[config.mk]
export PLATFORM = ihp-sg13g2
export DESIGN_NAME = bool_lut_seq
export DESIGN_NICKNAME = d
export VERILOG_FILES = /design/src/rtl/bool_lut_pkg.sv /design/src/rtl/lut_table.sv /design/src/rtl/bool_lut_seq.sv
export SDC_FILE = /design/constraint.sdc
export NUM_CORES = 1
export LEC_CHECK = 0
export BUFFER_PORTS_ARGS = -buffer_cell sg13g2_buf_2
export CELL_PAD_IN_SITES_DETAIL_PLACEMENT = 2
export CELL_PAD_IN_SITES_GLOBAL_PLACEMENT = 2
export CORE_MARGIN = 35
export CORE_UTILIZATION = 38
export DETAILED_ROUTE_END_ITERATION = 12
export PLACE_DENSITY_LB_ADDON = 0.1
export SLEW_MARGIN = 20
export SYNTH_ARGS = -nofsm -noshare
export SYNTH_HDL_FRONTEND = slang
export SYNTH_HIERARCHICAL = 1
export SYNTH_SLANG_ARGS = --single-unit
[constraint.sdc]
create_clock -name i_clk -period 1.9 [get_ports i_clk]
set_clock_uncertainty 0.2 [all_clocks]
set_input_delay 0.57 -clock i_clk [delete_from_list [all_inputs] [get_ports i_clk]]
set_output_delay 0.57 -clock i_clk [all_outputs]
set_load 0.1 [all_outputs]
[src/rtl/bool_lut_pkg.sv]
// Shared types and helpers for the sequential Boolean LUT with its built-in sweep engine.
package bool_lut_pkg;

    typedef enum logic [1:0] {
        IDLE  = 2'd0,
        SWEEP = 2'd1,
        DONE  = 2'd2
    } state_t;

    localparam int N_IN_MAX = 6;

    function automatic int depth_of(input int n);
        return 1 << n;
    endfunction

endpackage

[src/rtl/lut_table.sv]
// Serially loaded truth-table register with a registered normal-mode read port
// and a combinational sweep read port.
module lut_table
    import bool_lut_pkg::*;
#(
    parameter int N_IN  = 3,
    parameter int DEPTH = depth_of(N_IN)
) (
    input  logic            i_clk,
    input  logic            i_rst,
    input  logic            i_shift,
    input  logic            i_bit,
    input  logic [N_IN-1:0] i_in,
    input  logic [N_IN-1:0] i_idx,
    output logic            o_y,
    output logic            o_idx_bit
);

    logic [DEPTH-1:0] lut_q;

    // New bits enter at the top so the first bit of a DEPTH-bit load ends at index 0.
    always_ff @(posedge i_clk) begin
        if (i_rst) begin
            lut_q <= '0;
            o_y   <= 1'b0;
        end else begin
            if (i_shift) begin
                lut_q <= {i_bit, lut_q[DEPTH-1:1]};
            end
            o_y <= lut_q[i_in];
        end
    end

    assign o_idx_bit = lut_q[i_idx];

endmodule

[src/rtl/bool_lut_seq.sv]
// N-input Boolean function with serial truth-table load, registered output and an
// exhaustive self-sweep that captures f(0..DEPTH-1) and compares it to an expected table.
module bool_lut_seq
    import bool_lut_pkg::*;
#(
    parameter int N_IN  = 3,
    parameter int DEPTH = depth_of(N_IN)
) (
    input  logic             i_clk,
    input  logic             i_rst,
    input  logic [N_IN-1:0]  i_in,
    output logic             o_y,
    input  logic             i_cfg_valid,
    input  logic             i_cfg_bit,
    output logic             o_cfg_done,
    input  logic             i_sweep_start,
    input  logic [DEPTH-1:0] i_exp,
    output logic             o_sweep_busy,
    output logic [N_IN-1:0]  o_sweep_in,
    output logic [DEPTH-1:0] o_sweep_vec,
    output logic             o_sweep_done,
    output logic             o_sweep_match
);

    localparam logic [N_IN-1:0] LAST = {N_IN{1'b1}};

    state_t           state_q, state_d;
    logic [N_IN-1:0]  cfg_cnt_q;
    logic [N_IN-1:0]  sweep_cnt_q;
    logic [DEPTH-1:0] vec_q, vec_next, exp_q;
    logic             match_q, cfg_done_q;
    logic             shift_en, start_en, capture_en, sweep_bit;

    lut_table #(.N_IN(N_IN), .DEPTH(DEPTH)) u_table (
        .i_clk     (i_clk),
        .i_rst     (i_rst),
        .i_shift   (shift_en),
        .i_bit     (i_cfg_bit),
        .i_in      (i_in),
        .i_idx     (sweep_cnt_q),
        .o_y       (o_y),
        .o_idx_bit (sweep_bit)
    );

    always_ff @(posedge i_clk) begin
        if (i_rst) state_q <= IDLE;
        else       state_q <= state_d;
    end

    // Start has priority over a same-cycle cfg bit; the table is frozen outside IDLE.
    always_comb begin
        state_d    = state_q;
        shift_en   = 1'b0;
        start_en   = 1'b0;
        capture_en = 1'b0;
        case (state_q)
            IDLE: begin
                if (i_sweep_start) begin
                    start_en = 1'b1;
                    state_d  = SWEEP;
                end else begin
                    shift_en = i_cfg_valid;
                end
            end
            SWEEP: begin
                capture_en = 1'b1;
                if (sweep_cnt_q == LAST) state_d = DONE;
            end
            DONE:    state_d = IDLE;
            default: state_d = IDLE;
        endcase
    end

    always_comb begin
        vec_next              = vec_q;
        vec_next[sweep_cnt_q] = sweep_bit;
    end

    // Match is computed from the vector including the final capture so it is ready in DONE.
    always_ff @(posedge i_clk) begin
        if (i_rst) begin
            cfg_cnt_q   <= '0;
            cfg_done_q  <= 1'b0;
            sweep_cnt_q <= '0;
            vec_q       <= '0;
            exp_q       <= '0;
            match_q     <= 1'b0;
        end else begin
            cfg_done_q <= shift_en && (cfg_cnt_q == LAST);
            if (shift_en) cfg_cnt_q <= cfg_cnt_q + 1'b1;
            if (start_en) begin
                sweep_cnt_q <= '0;
                vec_q       <= '0;
                match_q     <= 1'b0;
                exp_q       <= i_exp;
            end else if (capture_en) begin
                vec_q       <= vec_next;
                sweep_cnt_q <= sweep_cnt_q + 1'b1;
                if (sweep_cnt_q == LAST) match_q <= (vec_next == exp_q);
            end
        end
    end

    assign o_cfg_done    = cfg_done_q;
    assign o_sweep_busy  = (state_q == SWEEP);
    assign o_sweep_done  = (state_q == DONE);
    assign o_sweep_in    = sweep_cnt_q;
    assign o_sweep_vec   = vec_q;
    assign o_sweep_match = match_q;

endmodule

[ihp-sg13g2_excerpts/config.mk]
# Some lines of ihp-sg13g2/config.mk
# A value set with ?= is a default, which the design's own settings replace.
export DONT_USE_CELLS += \
sg13g2_lgcp_1 \
sg13g2_sighold \
sg13g2_slgcp_1 \
sg13g2_dfrbp_2
export MIN_ROUTING_LAYER    ?= Metal2
export MAX_ROUTING_LAYER    ?= Metal5
[ihp-sg13g2_excerpts/tech.lef]
# Some lines of ihp-sg13g2/lef/sg13g2_tech.lef
LAYER Metal2
  TYPE ROUTING ;
  DIRECTION VERTICAL ;
  PITCH 0.48 ;
  WIDTH 0.20 ;
END Metal2
LAYER Metal3
  TYPE ROUTING ;
  DIRECTION HORIZONTAL ;
  PITCH 0.42 ;
  WIDTH 0.20 ;
END Metal3
LAYER Metal4
  TYPE ROUTING ;
  DIRECTION VERTICAL ;
  PITCH 0.48 ;
  WIDTH 0.20 ;
END Metal4
LAYER Metal5
  TYPE ROUTING ;
  DIRECTION HORIZONTAL ;
  PITCH 0.42 ;
  WIDTH 0.20 ;
END Metal5
# Some lines of ihp-sg13g2/lef/sg13g2_stdcell.lef
SITE CoreSite
  CLASS CORE ;
  SIZE 0.48 BY 3.78 ;
END CoreSite
[ihp-sg13g2_excerpts/setRC.tcl]
# Some lines of ihp-sg13g2/setRC.tcl
# kohm/um and pF/um, for estimates until the routed wires are extracted.
set_layer_rc -layer Metal2 -resistance 2.53519E-03 -capacitance 1.69121E-04
set_layer_rc -layer Metal3 -resistance 1.54329E-03 -capacitance 1.82832E-04
set_layer_rc -layer Metal4 -resistance 6.31424E-04 -capacitance 1.66454E-04
set_layer_rc -layer Metal5 -resistance 6.84051E-04 -capacitance 8.57431E-05
set_wire_rc -signal -resistance 2.07259E-03 -capacitance 1.73072E-04
set_wire_rc -clock -resistance 2.48603E-03 -capacitance 1.44812E-04
[ihp-sg13g2_excerpts/cells.lib]
/* Excerpt of the cell library that the flow read, with its values unchanged. Cells: for some kinds
   of gate, the type with the most total area after synthesis (run 1). Some cells of the worst setup
   path after layout (run 1) are included. Delay tables are given for some arcs of that path, cut to
   the rows and columns near its slews and loads. Further tables are examples, with their first few
   index points only. Everything else is left out. */
/* ihp-sg13g2/lib/sg13g2_stdcell_typ_1p20V_25C.lib */
library (sg13g2_stdcell_typ_1p20V_25C) {
  delay_model : table_lookup;
  capacitive_load_unit (1,pf);
  leakage_power_unit : "1pW";
  time_unit : "1ns";
  voltage_unit : "1V";
  nom_temperature : 25;
  nom_voltage : 1.2;
  operating_conditions (sg13g2_stdcell_typ_1p20V_25C) {
    process : 1;
    temperature : 25;
    voltage : 1.2;
  }
  power_lut_template (POWER_7x7ds1) {
    variable_1 : input_transition_time;
    variable_2 : total_output_net_capacitance;
  }
  lu_table_template (TIMING_DELAY_7x7ds1) {
    variable_1 : input_net_transition;
    variable_2 : total_output_net_capacitance;
  }
  power_lut_template (passive_POWER_7x1ds1) {
    variable_1 : input_transition_time;
  }
  cell (sg13g2_a21oi_1) {
    area : 9.072;
    cell_leakage_power : 114.477;
    pin (Y) {
      direction : "output";
      function : "!((A1*A2)+B1)";
      max_capacitance : 0.3;
      internal_power () {
        related_pin : "B1";
        rise_power (POWER_7x7ds1) {
          index_1 ("0.0186, 0.0966");
          index_2 ("0.001, 0.0234");
          values ( \
            "0.00220478, 0.00264468", \
            "0.00214634, 0.00240001" \
          );
        }
      }
    }
    pin (A1) {
      direction : "input";
      capacitance : 0.00301392;
      rise_capacitance : 0.00298592;
      fall_capacitance : 0.00304192;
    }
    pin (A2) {
      direction : "input";
      capacitance : 0.00304949;
      rise_capacitance : 0.00309582;
      fall_capacitance : 0.00300316;
    }
    pin (B1) {
      direction : "input";
      capacitance : 0.00287829;
      rise_capacitance : 0.0029488;
      fall_capacitance : 0.00280779;
    }
  }
  cell (sg13g2_buf_2) {
    area : 9.072;
    pin (X) {
      direction : "output";
      function : "A";
      max_capacitance : 0.6;
      timing () {
        related_pin : "A";
        timing_sense : positive_unate;
        timing_type : combinational;
        cell_rise (TIMING_DELAY_7x7ds1) {
          index_1 ("0.0966, 0.174");
          index_2 ("0.078, 0.1296");
          values ( \
            "0.20844, 0.280341", \
            "0.234213, 0.306203" \
          );
        }
      }
    }
    pin (A) {
      direction : "input";
      capacitance : 0.00261926;
      rise_capacitance : 0.002663;
      fall_capacitance : 0.00257552;
    }
  }
  cell (sg13g2_dfrbpq_1) {
    area : 48.9888;
    cell_leakage_power : 510.516;
    pin (Q) {
      direction : "output";
      function : "IQ";
      max_capacitance : 0.3;
      timing () {
        related_pin : "CLK";
        timing_sense : non_unate;
        timing_type : rising_edge;
        cell_rise (TIMING_DELAY_7x7ds1) {
          index_1 ("0.0186, 0.0966, 0.174");
          index_2 ("0.001, 0.0234");
          values ( \
            "0.156312, 0.221556", \
            "0.193883, 0.259702", \
            "0.219552, 0.28525" \
          );
        }
      }
    }
    pin (CLK) {
      direction : "input";
      capacitance : 0.00276968;
      rise_capacitance : 0.00296935;
      fall_capacitance : 0.00253673;
      internal_power () {
        rise_power (passive_POWER_7x1ds1) {
          index_1 ("0.0186, 0.0966, 0.174");
          values ( \
            "0.0110468, 0.0106605, 0.0106869" \
          );
        }
      }
    }
    pin (D) {
      direction : "input";
      capacitance : 0.00141962;
      rise_capacitance : 0.00140953;
      fall_capacitance : 0.00142972;
    }
    pin (RESET_B) {
      direction : "input";
      capacitance : 0.00508666;
      rise_capacitance : 0.00509659;
      fall_capacitance : 0.00507838;
    }
    ff (IQ,IQN) {
      clear : "RESET_B'";
      clocked_on : "CLK";
      next_state : "D";
    }
  }
  cell (sg13g2_nand2_1) {
    area : 7.2576;
    cell_leakage_power : 81.2456;
    pin (Y) {
      direction : "output";
      function : "!(A*B)";
      max_capacitance : 0.3;
    }
    pin (A) {
      direction : "input";
      capacitance : 0.00288593;
      rise_capacitance : 0.00292764;
      fall_capacitance : 0.00284422;
    }
    pin (B) {
      direction : "input";
      capacitance : 0.00297812;
      rise_capacitance : 0.00309603;
      fall_capacitance : 0.0028602;
    }
  }
  cell (sg13g2_nor2b_2) {
    area : 12.7008;
    pin (Y) {
      direction : "output";
      function : "!(A+!B_N)";
      max_capacitance : 0.6;
      timing () {
        related_pin : "B_N";
        timing_sense : positive_unate;
        timing_type : combinational;
        cell_rise (TIMING_DELAY_7x7ds1) {
          index_1 ("0.0966, 0.174");
          index_2 ("0.001, 0.0468");
          values ( \
            "0.116584, 0.252127", \
            "0.14183, 0.278166" \
          );
        }
      }
    }
    pin (A) {
      direction : "input";
      capacitance : 0.00567165;
      rise_capacitance : 0.00582798;
      fall_capacitance : 0.00551533;
    }
    pin (B_N) {
      direction : "input";
      capacitance : 0.00268047;
      rise_capacitance : 0.00272502;
      fall_capacitance : 0.00263592;
    }
  }
  cell (sg13g2_o21ai_1) {
    area : 9.072;
    cell_leakage_power : 126.64;
    pin (Y) {
      direction : "output";
      function : "!((A1+A2)*B1)";
      max_capacitance : 0.3;
    }
    pin (A1) {
      direction : "input";
      capacitance : 0.00337155;
      rise_capacitance : 0.00346418;
      fall_capacitance : 0.00327892;
    }
    pin (A2) {
      direction : "input";
      capacitance : 0.0033406;
      rise_capacitance : 0.00352754;
      fall_capacitance : 0.00315366;
    }
    pin (B1) {
      direction : "input";
      capacitance : 0.00320963;
      rise_capacitance : 0.00329962;
      fall_capacitance : 0.00311964;
    }
  }
}
Cells and area after synthesis (run 1), for the excerpt's cell types
cells by type
  library cell      count  total area (um^2)
  dfrbpq_1          35     1714.6
  a21oi_1           29     263.1
  nand2_1           32     232.2
  o21ai_1           14     127.0
  nor2b_2           2      25.4
  buf_2             2      18.1
  other types (25)  102    1199.3
  total             216    3579.8

Cell delays on the worst setup path of the routed design (run 1)
Extracted parasitics: loads include the wires, and delays are computed at the effective capacitance, not at the whole load.

start of the path
  path kind = reg2out
  clock arrival at the launching flip-flop = 0.2213 ns

arcs
  library cell  timing arc  edge in and out  wire delay to the input (ns)  slew at the input (ns)  load (pF)  cell delay (ns)
  dfrbpq_1      CLK -> Q    rise -> rise     0.0000                        0.0404                  0.0233     0.2317
  nor2b_2       B_N -> Y    rise -> rise     0.0001                        0.1006                  0.0265     0.1931
  buf_2         A -> X      rise -> rise     0.0006                        0.1293                  0.1040     0.2540

at the end point
  arrival = 0.9030 ns
  data required time = 1.1300 ns
  setup slack = 0.2270 ns

==> metrics.md, run 1 <==
| Metric | Value |
|---|---|
| Setup Buffers After CTS | `0` |
| Simple-gate share of the synthesized area | `around 25%` |
| PortBufs | `31` |
| R2r setup slk | `~0.26 ns` |
| Share of cells above drive strength 1 | `17.11%` |
| Status | `complete, no violations` |
| Pwr Density | `between 300 and 400 nW/um^2` |
| # DRC | `0` |
| Die W | `167.1 um` |
| Clock slew seen by the registers of the worst setup and hold paths | `~0.040 ns` |
| Crit-path cells | `nor2b_2 > buf_2` |
| Tot Pwr | `around 1.5 mW` |
| Yosys warns | `4` |
| H-Tree Depth | `3` |
| Pleak | `approximately 290 nW` |
| TNS Setup | `0 ns` |
| CP startpoint kind | `register` |
| Max-slew headroom | `88.84%` |
| Slew of the pin with the lowest slew margin | `~0.28 ns` |
| CP max-delay cell | `buf_2` |
| Resized Gates After CTS | `0` |
| Worst EP required | `around 1.1 ns` |
| Worst path max stage delay | `0.25 ns` |
| Top delay family on crit path | `buffers and inverters` |
| Synthesized area | `~3600 um^2` |
| Largest net degree at the start of global routing | `9` |
| Most common cell after layout, fill and taps aside | `tiehi` |
| Clk sinks | `35` |
| Die area | `27910 um^2` |
| Metal3 wire length | `3772 um` |
| Total GRT Usage | `under 10%` |
| Max Clk Rate | `roughly 600 MHz` |
| Num rows | `24` |
| Pins over their fanout limit | `0` |
| Initial antenna violation count | `0` |
| CTS tree | `built` |
| Sequential-to-total area share from yosys stat | `47.90%` |
| Dpl hpwl | `roughly 6500 um` |
| Final hold vios | `0` |
| Clock network power share | `24.3%` |
| Nets | `~310` |
| Layout area overhead | `17.59%` |
| Clock root cell | `buf_4` |
| Top-Level Pins | `32` |
| First-pass GRT wire length | `roughly 13000 um` |
| DRT antenna net count | `0` |
| Comb pwr share | `around 8.2%` |
| Diode count | `0` |
| Num CTS Buffers | `9` |
| Crit share post-route | `88.06%` |
| Internal power | `between 1 and 1.5 mW` |
| Slew Limit Fails | `0` |
| Vias/cell | `~5.6` |
| Yosys reg bits | `35` |
| Worst setup EP type | `primary output` |
| Final min period | `~1.7 ns` |
| Maxcap violations | `0` |
| Placed insts | `approximately 280` |
| Most frequent cells in the layout | `35 x tiehi, 34 x dfrbpq_1, 32 x nand2_1, 32 x buf_2, 29 x a21oi_1` |
| Post-synth cell types | `31` |
| Mean Syn Cell Area | `roughly 17 um^2` |
| Vias | `~1.7k` |
| Crit Path Max Fanout | `5` |
| DR iter-0 viols | `71` |
| Tap Count | `0` |
| Placed cell area | `4052 um^2` |
| First-pass DRT Iterations | `4` |
| Post-Synthesis Cells | `216` |
| Hold Crit Class | `register to register` |
| Worst skew pair latency | `~0.23 ns` |
| Avg WL per Cell | `roughly 27 um` |
| Final wirelength | `between 8000 and 9000 um` |
| Initial core utilization | `roughly 41%` |
| Sequential Power Share | `67.5%` |
| Largest family of logic cells by synthesized area | `simple AND/OR/NAND/NOR gates` |
| DR WL Metal4 | `around 33 um` |
| Compound-gate portion of the synthesized area | `around 11%` |
| WP buf/inv | `1` |
| Fin area | `roughly 4200 um^2` |
| Switching portion of total power | `between 10% and 20%` |
| Metal2 Wirelength | `approximately 4300 um` |
| RSZ-0062 raised after global routing | `no` |
| Post-synthesis xor/xnor area fraction | `under 10%` |
| Critical Path AT | `approximately 0.90 ns` |
| Net load switching power | `~0.28 mW` |
| Max IR drop VDD | `around 6.4 mV` |
| GPL Wtd Cong | `about 0.50` |
| Post-CTS Hold Fix Bufs | `0` |
| Grt total ovfl | `0` |
| Setup Crit Path Kind | `register to primary output` |
| Vias in the first global route | `around 1.9k` |
| Final Non-Filler Cells | `around 300` |
| Final setup vio count | `0` |
| Clk buf depth | `2` |
| Die Span Y | `about 170 um` |
| Mux contribution to synthesized area | `under 10%` |
| Core area | `around 8800 um^2` |
==> layer usage <==
layer / track usage (%) / vias to the layer above / share of wire, %
Metal4: 0 / 0 / 0.41
Metal1: - / 896 / -
Metal3: 6.597 / 14 / 46
Metal2: 9.570 / 765 / 53
Metal5: 0 / - / 0
==> final cells by class <==
type                       instances  area (um^2)
timing repair buffer              46        391.9
multi-input combinational        162         1657
sequential                        35         1716
fill                             600         4587
clock buffer                       9        130.6
inverter                           6        32.66
clock inverter                     5        27.22
tie                               35        254.0
==> power groups by stage <==
| stage | clock network [mW] | logic (mW) | registers, mW |
|---|---|---|---|
| floorplan | 0 | 0.0850 | 1.05 |
| global placement | 0 | 0.123 | 1.04 |
| detailed placement | 0 | 0.125 | 1.04 |
| CTS | 0.384 | 0.125 | 1.03 |
| global route | 0.413 | 0.138 | 1.03 |
| finish | 0.371 | 0.125 | 1.03 |
==> Yosys cell counts (all sizes together) <==
| library cell | count | area share [%] |
|---|---|---|
| a21oi | 29 | 7.3 |
| a221oi | 1 | 0.41 |
| and2 | 3 | 0.81 |
| and3 | 1 | 0.35 |
| buf | 11 | 4.5 |
| dfrbpq | 35 | 48 |
| inv | 6 | 0.91 |
| mux2 | 6 | 3.2 |
| mux4 | 3 | 3.2 |
| nand2 | 32 | 6.5 |
| nand2b | 12 | 3.0 |
| nand3 | 12 | 3.0 |
| nand4 | 7 | 2.1 |
| nor2 | 11 | 2.2 |
| nor2b | 13 | 3.5 |
| nor3 | 5 | 1.5 |
| nor4 | 2 | 1.2 |
| o21ai | 14 | 3.5 |
| or2 | 1 | 0.25 |
| or4 | 1 | 0.41 |
| tiehi | 2 | 0.41 |
| xnor2 | 5 | 2.0 |
| xor2 | 4 | 1.6 |
==> flip-flops by register name, summed over array words and instances (netlist names) <==
| signal | count |
|---|---|
| o_cfg_done | 1 |
| u_table/lut_q | 8 |
| o_sweep_vec | 8 |
| state_q | 2 |
| exp_q | 8 |
| o_sweep_match | 1 |
| cfg_cnt_q | 3 |
| o_sweep_in | 3 |
| u_table/o_y | 1 |
==> stage by stage <==
step           utilization, %  hold slack [ns]  worst slack (ns)
6_report                47.85          0.09861            0.2269
5_1_grt                 47.85           0.1191            0.1540
4_1_cts                 47.85           0.1009            0.1956
3_5_place_dp            46.06          0.08868            0.2552
3_3_place_gp            46.06          0.07491            0.2549
2_1_floorplan               -          0.06782            0.1738
==> path summary, 6_finish.rpt <==
check	startpoint	depth (start not counted)	endpoint
setup / recovery	state_q[0]$_SDFFE_PP0P_	2	o_sweep_busy
hold / removal	cfg_cnt_q[2]$_SDFFE_PP0P_	2	o_cfg_done$_SDFF_PP0_
setup reg to reg	o_sweep_in[0]$_SDFFE_PP0P_	7	o_sweep_match$_SDFFE_PP0P_
hold reg to reg	cfg_cnt_q[2]$_SDFFE_PP0P_	2	o_cfg_done$_SDFF_PP0_
==> worst min-delay path: cells and delay by family (launching register included) <==
| kind | cells | cell delay [ns] |
|---|---|---|
| buffers and inverters | 1 | 0.05 |
| AND/OR/NAND/NOR | 1 | 0.04 |
| flip-flops | 1 | 0.17 |
==> cell families after synthesis <==
logic type / count (synthesis)
AND/OR/NAND/NOR: 100
XOR/XNOR: 9
other: 2
buffers and inverters: 17
multiplexers: 9
AO/OA/AOI/OAI: 44
flip-flops: 35
Note: power is estimated with default switching activity, not from simulation.
==> run 2, diff against run 1 <==
--- a/config.mk
+++ b/config.mk
@@ -6,14 +6,10 @@
 export NUM_CORES = 1
 export LEC_CHECK = 0
 export BUFFER_PORTS_ARGS = -buffer_cell sg13g2_buf_2
-export CELL_PAD_IN_SITES_DETAIL_PLACEMENT = 2
-export CELL_PAD_IN_SITES_GLOBAL_PLACEMENT = 2
-export CORE_MARGIN = 35
-export CORE_UTILIZATION = 38
+export CORE_UTILIZATION = 40
 export DETAILED_ROUTE_END_ITERATION = 12
 export PLACE_DENSITY_LB_ADDON = 0.1
 export SLEW_MARGIN = 20
 export SYNTH_ARGS = -nofsm -noshare
 export SYNTH_HDL_FRONTEND = slang
-export SYNTH_HIERARCHICAL = 1
 export SYNTH_SLANG_ARGS = --single-unit
==> metrics.md, run 2 <==
| Metric | Value |
|---|---|
| Post-synthesis xor/xnor area fraction | `3.844%` |
| WP buf/inv | `2` |
| H-Tree Depth | `3` |
| Clock network power share | `24.2%` |
| Critical Path AT | `~0.96 ns` |
| Worst skew pair latency | `0.23 ns` |
| Most frequent cells in the layout | `40 x nand2_1, 35 x dfrbpq_1, 35 x tiehi` |
| PortBufs | `31` |
| Vias in the first global route | `approximately 1.6k` |
| Synthesized area | `around 3400 um^2` |
| Sequential Power Share | `68.2%` |
| Worst path max stage delay | `0.22 ns` |
| Dpl hpwl | `5054 um` |
| TNS Setup | `0 ns` |
| First-pass DRT Iterations | `4` |
| Initial core utilization | `about two fifths` |
| Tap Count | `0` |
| CP max-delay cell | `dfrbpq_1` |
| Tot Pwr | `roughly 1.5 mW` |
| Clock slew seen by the registers of the worst setup and hold paths | `~0.040 ns` |
| Cell with the most instances after synthesis | `nand2_1` |
| Final Non-Filler Cells | `roughly 300` |
| Nets | `308` |
| Slew Limit Fails | `0` |
| Placed insts | `281` |
| Share of cells above drive strength 1 | `around 15%` |
| Pleak | `roughly 280 nW` |
| Crit-path cells | `nand2b_2 > inv_1 > buf_2` |
| Comb pwr share | `~7.7%` |
| Maxcap violations | `0` |
| Seq. cell area | `between 1500 and 2000 um^2` |
| Most common cell after layout, fill and taps aside | `nand2_1` |
| Max Clk Rate | `between 500 and 600 MHz` |
| Vias | `1558` |
| Worst EP required | `1.13 ns` |
| Clk sinks | `35` |
| Avg WL per Cell | `between 20 and 25 um` |
| Compound-gate portion of the synthesized area | `10.94%` |
| Die W | `roughly 130 um` |
| Initial antenna violation count | `0` |
| Most used DFF post-synth | `dfrbpq_1` |
| CTS tree | `built` |
| RSZ-0062 raised after global routing | `no` |
| Largest family of logic cells by synthesized area | `simple AND/OR/NAND/NOR gates` |
| Num CTS Buffers | `9` |
| Top-Level Pins | `32` |
| Layout area overhead | `20.82%` |
| Setup Buffers After CTS | `0` |
| Clk buf depth | `2` |
| First-pass GRT wire length | `slightly above 10000 um` |
| Sequential-to-total area share from yosys stat | `approximately half` |
| Net load switching power | `0.2691 mW` |
| Switching portion of total power | `17.82%` |
| Final min period | `between 1.5 and 2 ns` |
| Final hold vios | `0` |
| CP startpoint kind | `register` |
| Max-slew headroom | `approximately 87%` |
| Vias/cell | `about 5.3` |
| Largest cells by area after synthesis | `dfrbpq_1 50%, nand2_1 8.5%, a21oi_1 8.0%` |
| Num rows | `24` |
| DRT antenna net count | `0` |
| Hold Crit Class | `register to register` |
| Crit share post-route | `90.89%` |
| Slew of the pin with the lowest slew margin | `0.3356 ns` |
| Post-synth cell types | `30` |
| List of most frequent post-synthesis cells | `40 x nand2_1, 35 x dfrbpq_1, 30 x a21oi_1` |
| Post-Synthesis Cells | `210` |
| Core area | `8317 um^2` |
| Simple-gate share of the synthesized area | `between 20% and 30%` |
| Diode count | `0` |
| Largest net degree at the start of global routing | `9` |
| Worst setup EP type | `primary output` |
| Area of the multi-input gates | `approximately 1600 um^2` |
| Final setup vio count | `0` |
| Top delay family on crit path | `buffers and inverters` |
| Layout fillers | `498` |
| Grt total ovfl | `0` |
| Yosys reg bits | `35` |
| DR iter-0 viols | `between 90 and 100` |
| Yosys top cell area share | `50.45%` |
| Mean Syn Cell Area | `~16 um^2` |
| Post-CTS Hold Fix Bufs | `0` |
| Die Span Y | `127.2 um` |
| Resized Gates After CTS | `0` |
| Internal power | `~1.2 mW` |
| Clock root cell | `buf_4` |
| Pwr Density | `about 370 nW/um^2` |
| Post-synth top area cell | `dfrbpq_1` |
| Yosys warns | `1` |
| Setup Crit Path Kind | `register to primary output` |
| Max IR drop VDD | `between 4 and 5 mV` |
| Die area | `about 16000 um^2` |
| Crit Path Max Fanout | `8` |
| # DRC | `0` |
| GPL Wtd Cong | `between 0.4 and 0.5` |
| Pins over their fanout limit | `0` |
| Total GRT Usage | `approximately 5.9%` |
| Mux contribution to synthesized area | `under 10%` |
| Final wirelength | `6463 um` |
| Status | `complete, no violations` |
run 2: changes by cell type after synthesis, moves of 2 or more:
cell      change
nand3_1       -9
nor2_1        +8
nor2b_2       -2
nand4_1       -3
nand3b_1      +3
nand2b_1      -6
o21ai_1       -7
mux2_2        -3
nor4_1        +4
nand2_1       +8
a22oi_1       +2
run 2: area by class of cell:
cell class              count  share of cell area, %
repair buffers             46                  9.501
tie cells                  35                  6.186
flip-flops and latches     35                  41.76
inverters                   7                 0.9280
clock buffers               9                  3.182
multi-input cells         158                  37.78
clock inverters             5                 0.6628
run 2: routing by layer:
layer	routed length, um	global-route usage (%)
Metal3	2893	9.042
Metal4	40	0
Metal5	0	0
Metal2	3529	15.23
run 2: worst paths after layout:
path | startpoint | end | slack, ns | depth (start not counted)
setup / recovery | state_q[1]$_SDFFE_PP0P_ | o_sweep_busy | 0.17 | 3
hold reg to reg | o_sweep_match$_SDFFE_PP0P_ | o_sweep_match$_SDFFE_PP0P_ | 0.1 | 2
hold / removal | o_sweep_match$_SDFFE_PP0P_ | o_sweep_match$_SDFFE_PP0P_ | 0.1 | 2
setup reg to reg | o_sweep_in[1]$_SDFFE_PP0P_ | o_sweep_match$_SDFFE_PP0P_ | 0.51 | 6
run 2: cells by family (layout without fill, tap and decap cells):
logic type,count (synthesis),after routing
simple gates,103,103
compound gates,40,40
flops,35,35
buf+inv,16,67
xor+xnor,9,9
mux,6,6
other cells,1,35
run 2: power by group through the flow:
stage | clock network [mW] | logic (mW) | registers [mW]
2_1_floorplan | 0 | 0.0739 | 1.05
3_3_place_gp | 0 | 0.116 | 1.04
3_5_place_dp | 0 | 0.116 | 1.04
4_1_cts | 0.380 | 0.116 | 1.03
5_1_grt | 0.407 | 0.128 | 1.03
6_report | 0.365 | 0.116 | 1.03
run 2: through the flow:
stage | instance area, um^2 | util [%] | hold WS [ns] | worst slack [ns]
finish | 4106 | 49.37 | 0.09565 | 0.1731
global route | 4106 | 49.37 | 0.1194 | 0.08669
CTS | 4106 | 49.37 | 0.1017 | 0.1437
detailed placement | 3948 | 47.47 | 0.08910 | 0.2659
global placement | 3948 | 47.47 | 0.09002 | 0.2972
floorplan | 3645 | - | 0.06996 | 0.2957
run 2: worst reg2reg max path, stage by stage (launching register included):
cell	delay (ns)
dfrbpq_1	0.23
buf_1	0.14
nand3b_1	0.12
mux2_1	0.17
a221oi_1	0.13
nand4_1	0.18
o21ai_1	0.11
==> run 3, diff against run 2 <==
--- a/config.mk
+++ b/config.mk
@@ -6,7 +6,9 @@
 export NUM_CORES = 1
 export LEC_CHECK = 0
 export BUFFER_PORTS_ARGS = -buffer_cell sg13g2_buf_2
-export CORE_UTILIZATION = 40
+export CELL_PAD_IN_SITES_DETAIL_PLACEMENT = 0
+export CELL_PAD_IN_SITES_GLOBAL_PLACEMENT = 2
+export CORE_UTILIZATION = 37
 export DETAILED_ROUTE_END_ITERATION = 12
 export PLACE_DENSITY_LB_ADDON = 0.1
 export SLEW_MARGIN = 20
==> metrics.md, run 3 (same netlist as run 2, synthesis figures left out) <==
| Metric | Value |
|---|---|
| Status | `complete, no violations` |
| PortBufs | `31` |
| GPL Wtd Cong | `between 0.4 and 0.5` |
| # DRC | `0` |
| Num CTS Buffers | `9` |
| Total GRT Usage | `5.706%` |
| Slew Limit Fails | `0` |
| Grt total ovfl | `0` |
| Dpl ws | `between 0.15 and 0.2 ns` |
| Largest net degree at the start of global routing | `9` |
| Diode count | `0` |
| Max-slew headroom | `86.39%` |
| Post-CTS Hold Fix Bufs | `0` |
| Max Clk Rate | `roughly 600 MHz` |
| Num rows | `24` |
| Worst skew pair latency | `roughly 0.23 ns` |
| Setup Buffers After CTS | `0` |
| Pins over their fanout limit | `0` |
| Tot Pwr | `around 1.5 mW` |
| Layout fillers | `between 500 and 600` |
| Final hold vios | `0` |
| DRT antenna net count | `0` |
| Resized Gates After CTS | `0` |
| Most common cell after layout, fill and taps aside | `nand2_1` |
| TNS Setup | `0 ns` |
| CP startpoint kind | `register` |
| Setup ws final | `around 0.23 ns` |
| Setup Crit Path Kind | `register to primary output` |
| Worst EP required | `roughly 1.1 ns` |
| CTS tree | `built` |
| Max IR drop VDD | `between 2 and 3 mV` |
| Dpl hpwl | `about 5000 um` |
| Vias in the first global route | `~1.7k` |
| Layout area overhead | `20.61%` |
| Vias/cell | `5.367` |
| Final wirelength | `6550 um` |
| Pwr Density | `about 370 nW/um^2` |
| Final min period | `roughly 1.7 ns` |
| Die area | `roughly 17000 um^2` |
| Initial core utilization | `about two fifths` |
| Clock root cell | `buf_4` |
| Pleak | `293.6 nW` |
| Nets | `a little over 300` |
| Hold Crit Class | `register to register` |
| Fin area | `around 4100 um^2` |
| Critical Path AT | `approximately 0.90 ns` |
| First-pass GRT wire length | `approximately 10000 um` |
| Avg WL per Cell | `around 22 um` |
| Die Span Y | `130.8 um` |
| Slew of the pin with the lowest slew margin | `between 0.3 and 0.4 ns` |
| Most frequent cells in the layout | `40 x nand2_1, 35 x dfrbpq_1, 35 x tiehi` |
| Die W | `130.8 um` |
| Top-Level Pins | `32` |
| Final setup vio count | `0` |
| Crit Path Max Fanout | `5` |
| First-pass DRT Iterations | `4` |
| Vias | `1578` |
| Placed cell area | `a little under 4000 um^2` |
| Clk buf depth | `2` |
| Worst setup EP type | `primary output` |
| Maxcap violations | `0` |
| Share of cells above drive strength 1 | `approximately 15%` |
| Clk sinks | `35` |
| Crit share post-route | `approximately 88%` |
| Clock slew seen by the registers of the worst setup and hold paths | `roughly 0.040 ns` |
| Core area | `roughly 8700 um^2` |
| H-Tree Depth | `3` |
| Final core utilization | `47.30%` |
| RSZ-0062 raised after global routing | `no` |
| Initial antenna violation count | `0` |
| Tap Count | `0` |
| DR iter-0 viols | `between 100 and 150` |
-- run 3: changes by cell type in the layout (fill, tap and decap cells not counted), sizes merged --
cell / before / now
buf: 55 / 54
-- run 3: cell type report --
type                       count  area [um^2]  area share [%]
sequential                    35         1715           41.83
inverter                       7        38.10          0.9296
multi-input combinational    158         1551           37.85
clock inverter                 5        27.22          0.6640
clock buffer                   9        130.6           3.187
timing repair buffer          45        382.8           9.340
tie                           35        254.0           6.197
-- run 3: critical path, cell delays in order (launching register included) --
cell	delay (ns)
dfrbpq_1	0.20
nand2b_2	0.11
inv_1	0.11
buf_2	0.25
-- run 3: where the power goes --
| part | switching (mW) | internal [mW] |
|---|---|---|
| clock | 0.184 | 0.181 |
| combinational | 0.0732 | 0.0414 |
| sequential | 0.0117 | 1.02 |
-- run 3: path summary, 6_finish.rpt --
path / from / end / slack (ns) / depth (start not counted)
max: state_q[1]$_SDFFE_PP0P_ / o_sweep_busy / 0.23 / 3
min: cfg_cnt_q[2]$_SDFFE_PP0P_ / o_cfg_done$_SDFF_PP0_ / 0.1 / 2
max reg2reg: o_sweep_in[1]$_SDFFE_PP0P_ / o_sweep_match$_SDFFE_PP0P_ / 0.44 / 7
min reg2reg: cfg_cnt_q[2]$_SDFFE_PP0P_ / o_cfg_done$_SDFF_PP0_ / 0.1 / 2
-- run 3: metal layers --
metal,vias to the layer above,wire length (um),GRT usage [%]
Metal1,869,-,-
Metal2,680,3187,13.22
Metal3,29,3204,9.643
Metal4,0,159,0.4380
Metal5,-,0,0
-- run 3: through the flow --
step / cells / hold slack (ns)
global route: 294 / 0.1238
finish: 294 / 0.09798
CTS: 294 / 0.1050
detailed placement: 280 / 0.09099
global placement: 280 / 0.09589
floorplan: 244 / 0.06996
